### config.mk
export PLATFORM = ihp-sg13g2
export DESIGN_NAME = serial_shift_transmitter
export DESIGN_NICKNAME = d
export VERILOG_FILES = /design/src/rtl/serial_shift_transmitter_pkg.sv /design/src/rtl/serial_shift_transmitter_timer.sv /design/src/rtl/serial_shift_transmitter.sv
export SDC_FILE = /design/constraint.sdc
export NUM_CORES = 1
export LEC_CHECK = 0
export ABC_CLOCK_PERIOD_IN_PS = 800
export BUFFER_PORTS_ARGS = -buffer_cell sg13g2_buf_2
export CAP_MARGIN = 40
export CORE_MARGIN = 25
export CORE_UTILIZATION = 25
export CTS_CLUSTER_DIAMETER = 200
export DETAILED_ROUTE_END_ITERATION = 10
export PLACE_DENSITY = 0.5
export SYNTH_ARGS = -nofsm -noshare
export SYNTH_HDL_FRONTEND = slang
export SYNTH_SLANG_ARGS = --single-unit
### constraint.sdc
create_clock -name input_clock1_1 -period 0.8 [get_ports input_clock1_1]
set_clock_uncertainty 0.15 [all_clocks]
set_input_delay 0.04 -clock input_clock1_1 [delete_from_list [all_inputs] [get_ports input_clock1_1]]
set_output_delay 0.04 -clock input_clock1_1 [all_outputs]
set_load 0.02 [all_outputs]
### src/rtl/serial_shift_transmitter_pkg.sv
// Shared definitions for the serial shift transmitter: FSM encoding and
// counter-width helpers sized so counters never wrap at power-of-two limits.
package serial_shift_transmitter_pkg;

  typedef enum logic [1:0] {
    ST_IDLE  = 2'd0,
    ST_SHIFT = 2'd1,
    ST_DONE  = 2'd2
  } state_t;

  function automatic int bit_cnt_w(input int width);
    return $clog2(width) + 1;
  endfunction

  function automatic int cyc_cnt_w(input int cycles);
    return $clog2(cycles) + 1;
  endfunction

endpackage

### src/rtl/serial_shift_transmitter_timer.sv
// Bit-period timer: counts clock cycles within one serial bit and flags the
// final cycle, which doubles as the receiver's shift strobe.
module bit_period_timer
  import serial_shift_transmitter_pkg::*;
#(
  parameter int BIT_CYCLES = 1
) (
  input  logic clk,
  input  logic rst,
  input  logic clear,
  input  logic enable,
  output logic last_cycle
);

  localparam int CW = cyc_cnt_w(BIT_CYCLES);
  localparam logic [CW-1:0] LAST = CW'(BIT_CYCLES - 1);

  logic [CW-1:0] cyc_cnt;

  assign last_cycle = enable && (cyc_cnt == LAST);

  always_ff @(posedge clk) begin
    if (rst || clear) begin
      cyc_cnt <= '0;
    end else if (enable) begin
      cyc_cnt <= last_cycle ? '0 : cyc_cnt + CW'(1);
    end
  end

endmodule

### src/rtl/serial_shift_transmitter.sv
// Parallel-in, serial-out transmitter feeding an external shift register:
// one serial bit per BIT_CYCLES clocks, a strobe per bit, a done pulse at the end.
module serial_shift_transmitter
  import serial_shift_transmitter_pkg::*;
#(
  parameter int WIDTH      = 4,
  parameter int BIT_CYCLES = 1,
  parameter bit LSB_FIRST  = 1'b0
) (
  input  logic             input_clock1_1,
  input  logic             input_reset1_2,
  input  logic             input_start1_3,
  input  logic [WIDTH-1:0] input_data1_4,
  output logic             output_serial1_0_5,
  output logic             output_shift_en1_0_6,
  output logic             output_busy1_0_7,
  output logic             output_done1_0_8
);

  localparam int BW = bit_cnt_w(WIDTH);
  localparam logic [BW-1:0] LAST_BIT = BW'(WIDTH - 1);

  state_t           state, state_nx;
  logic [WIDTH-1:0] shreg;
  logic [BW-1:0]    bit_cnt;
  logic             shift_en;
  logic             in_shift;

  assign in_shift = (state == ST_SHIFT);

  // Timer runs only while shifting and restarts from zero on every transfer.
  bit_period_timer #(
    .BIT_CYCLES(BIT_CYCLES)
  ) u_timer (
    .clk        (input_clock1_1),
    .rst        (input_reset1_2),
    .clear      (!in_shift),
    .enable     (in_shift),
    .last_cycle (shift_en)
  );

  always_ff @(posedge input_clock1_1) begin
    if (input_reset1_2) begin
      state   <= ST_IDLE;
      shreg   <= '0;
      bit_cnt <= '0;
    end else begin
      state <= state_nx;
      case (state)
        ST_IDLE: begin
          if (input_start1_3) begin
            shreg   <= input_data1_4;
            bit_cnt <= '0;
          end
        end
        ST_SHIFT: begin
          if (shift_en) begin
            shreg   <= LSB_FIRST ? (shreg >> 1) : (shreg << 1);
            bit_cnt <= bit_cnt + BW'(1);
          end
        end
        default: ;
      endcase
    end
  end

  // Outputs depend only on registered state, shreg and counters.
  always_comb begin
    state_nx             = state;
    output_serial1_0_5   = 1'b0;
    output_shift_en1_0_6 = 1'b0;
    output_busy1_0_7     = 1'b0;
    output_done1_0_8     = 1'b0;
    case (state)
      ST_IDLE: begin
        if (input_start1_3) state_nx = ST_SHIFT;
      end
      ST_SHIFT: begin
        output_busy1_0_7     = 1'b1;
        output_serial1_0_5   = LSB_FIRST ? shreg[0] : shreg[WIDTH-1];
        output_shift_en1_0_6 = shift_en;
        if (shift_en && (bit_cnt == LAST_BIT)) state_nx = ST_DONE;
      end
      ST_DONE: begin
        output_done1_0_8 = 1'b1;
        state_nx         = ST_IDLE;
      end
      default: state_nx = ST_IDLE;
    endcase
  end

endmodule

==> results.ini <==
[outcome]
status = complete, but fails checks
violations = hold timing, setup timing

[clock_network]
clkSlewWorstSetupHoldPaths_ns = 0.07
hold_buffers = 5
cts_buffer_depth = 2
h-tree-depth = 1
cts_root_buffer = buf_2
clkSinkCount = 10
cts_tree = built
numCtsBuffers = 3
clk_latency_ns = 0.17

[drt]
initialDrtViolationCount = 29
firstDrtPassIters = 4
wl_metal4_um = 21
vias = 604
metal2_length_um = 1450
post-route-drc-count = 0
postRouteAntennaNets = 0
wl_metal3_um = 887
wl_um = 2360
wl_per_cell_um = 18.5
topRoutingLayerUsed = Metal4
viasPerCell = 4.76

[placed_design]
dpl.hpwl_um = 1730
dp_slack_ns = -0.133
port_buffers = 10
gp_congestion = 0.475

[critical_path]
crit_type = reg -> reg
crit_slowest_cell = dfrbpq_2
max_stage_delay_ns = 0.22
critPathLaunchType = register
cp_max_fo = 5
cp.required_ns = 0.68
cp.arrival_ns = 0.85
end_kind = register
cp_cell_sequence = buf_2 -> nand2b_2 -> buf_8 -> inv_8 -> buf_1 -> a21o_1 -> a221oi_1

[sta]
fmax_mhz = 1030
period_minus_slack_ns = 0.971
slew_viol_final = 0
relSlewSlack_pct = 92.4
hold_ws_ns = -0.0283
rsz0062_at_grt = yes
finalWorstSetupSlack_ns = -0.171
drv_fanout = 0
worst_pin_slew_ns = 0.190
hold_viol = 2
setup_viol = 13
period_share_pct = 121

[floorplan]
start_util_pct = 26.3
rows = 17
die_height_um = 117
die-area_um2 = 13700
fp.dieW_um = 117
nWellTaps = 0
io_pins = 11
coreArea_um2 = 4260

[grt]
antenna_found_initial = 0
grt_pass1_wl_um = 3840
grt_use_total_pct = 2.56
grt_pass1_vias = 634
grt_overflow = 0
grt_max_degree = 7

[pwr]
combPwrFrac_pct = 16.6
power.leakage_nw = 169
ir_worst_vdd_uv = 3180
power.share.clock_pct = 18.9
swShare_pct = 19.3
p_int_w = 0.000895
p_seq_share_pct = 64.5
p_total_w = 0.00111
p_per_area_nw_per_um2 = 686
p_sw_w = 0.000214

[finish]
nets = 135
fill_cells = 297
drive_above_1_share_pct = 24.4
diodes = 0
syn_to_final_growth_pct = 44.2
post-route-util_pct = 38.0

[run]
maxCapViolCount = 0

[yosys]
post-synth-top-count-cell = inv_1
synthTopCellsByArea = dfrbpq_1 44%, nor2_1 5.8%, nor2b_1 5.7%
yosysSeqAreaShare_pct = 43.7
syn_inst = 75
ys_types = 21
yosysTopAreaCell = dfrbpq_1
yosys-top-cells-count = 11 x inv_1, 10 x dfrbpq_1, 9 x nor2_1, 7 x nor2b_1, 6 x nand2b_1
synth_area_um2 = 1120
yosysWarnings = 1
synthDominantCellAreaShare_pct = 43.7
synth_ff_type = dfrbpq_1
avgSynthCellArea_um2 = 15.0
synth_seq_cells = 10

[hold_path]
min_path_type = in -> reg

## metrics by stage
step	setup TNS (ns)	cell area (µm²)	instances
finish	-1.65	1620	127
global route	-2.42	1620	127
CTS	-1.65	1610	127
detailed placement	-0.659	1390	112
floorplan	-0.0836	1200	84
global placement	-0.683	1390	112
## layout by cell type (no fill, tap or decap)
cell,synthesis,routed
buf_1,0,22
buf_2,0,16
inv_1,11,10
tiehi,1,10
dfrbpq_1,10,7
nor2_1,9,6
nor2b_1,7,6
nand2b_1,6,6
o21ai_1,5,5
dlygate4sd3_1,0,5
a221oi_1,4,4
a21oi_1,4,4
nor2_2,0,3
a21o_1,3,3
dfrbpq_2,0,3
buf_8,2,3
and2_1,3,2
a22oi_1,2,2
nand2b_2,1,1
inv_8,0,1
and2_2,0,1
or2_2,1,1
nor2b_2,0,1
mux2_1,1,1
nor4_2,1,1
or3_1,1,1
nand2_1,1,1
tielo,1,1
## power by group through the flow
stage                     Clock [W]  Sequential, W  Combinational (W)
final                      0.000209       0.000715           0.000185
after global routing       0.000241       0.000714           0.000205
after CTS                  0.000217       0.000713           0.000182
after global placement            0       0.000728           0.000130
after floorplan                   0       0.000723          0.0000943
after detailed placement          0       0.000729           0.000131
## what timing repair did
action,in CTS,in global routing
pin swaps,3,2
gates resized for setup,8,3
setup endpoints to repair,13,13
setup buffers,7,0
endpoints found under the hold margin,8,2
## worst max-delay path: cells and delay by family (launching register included)
| family | cells | cell delay, ns |
|---|---|---|
| AO/OA/AOI/OAI | 2 | 0.19 |
| flip-flops | 1 | 0.22 |
| AND/OR/NAND/NOR | 1 | 0.04 |
| buffers and inverters | 4 | 0.24 |
## sequential cells by signal, summed over array words and instances (netlist names)
name             flops
shreg                4
bit_cnt              3
state                2
u_timer.cyc_cnt      1
## cells by family (layout without fill, tap and decap cells)
group,after synthesis,after routing,share of synthesized area (%)
flip-flops,10,10,43.7
AND/OR/NAND/NOR,30,30,24.8
buffers and inverters,14,57,10.8
multiplexers,1,1,1.62
other,2,11,1.29
AO/OA/AOI/OAI,18,18,17.8
## layout make-up
class	instances	area (µm²)	share of cell area, %
multi-input cells	49	512	31.6
flip-flops and latches	10	495	30.6
repair buffers	42	423	26.2
tie cells	11	79.8	4.94
inverters	11	72.6	4.49
clock buffers	4	34.5	2.13
## per-layer routing
layer | vias up | GRT usage, %
Metal1 | 344 | -
Metal2 | 254 | 7.41
Metal3 | 6 | 3.32
Metal4 | 0 | 0
Metal5 | - | 0
## final timing paths
kind	depth (start not counted)	to	slack, ns	start
setup / recovery	7	shreg[2]	-0.17	state[0]
hold / removal	4	bit_cnt[1]	-0.03	input_reset1_2
setup reg to reg	7	shreg[2]	-0.17	state[0]
hold reg to reg	2	shreg[1]	0.16	shreg[1]
Power figures use the tool's default switching activity.
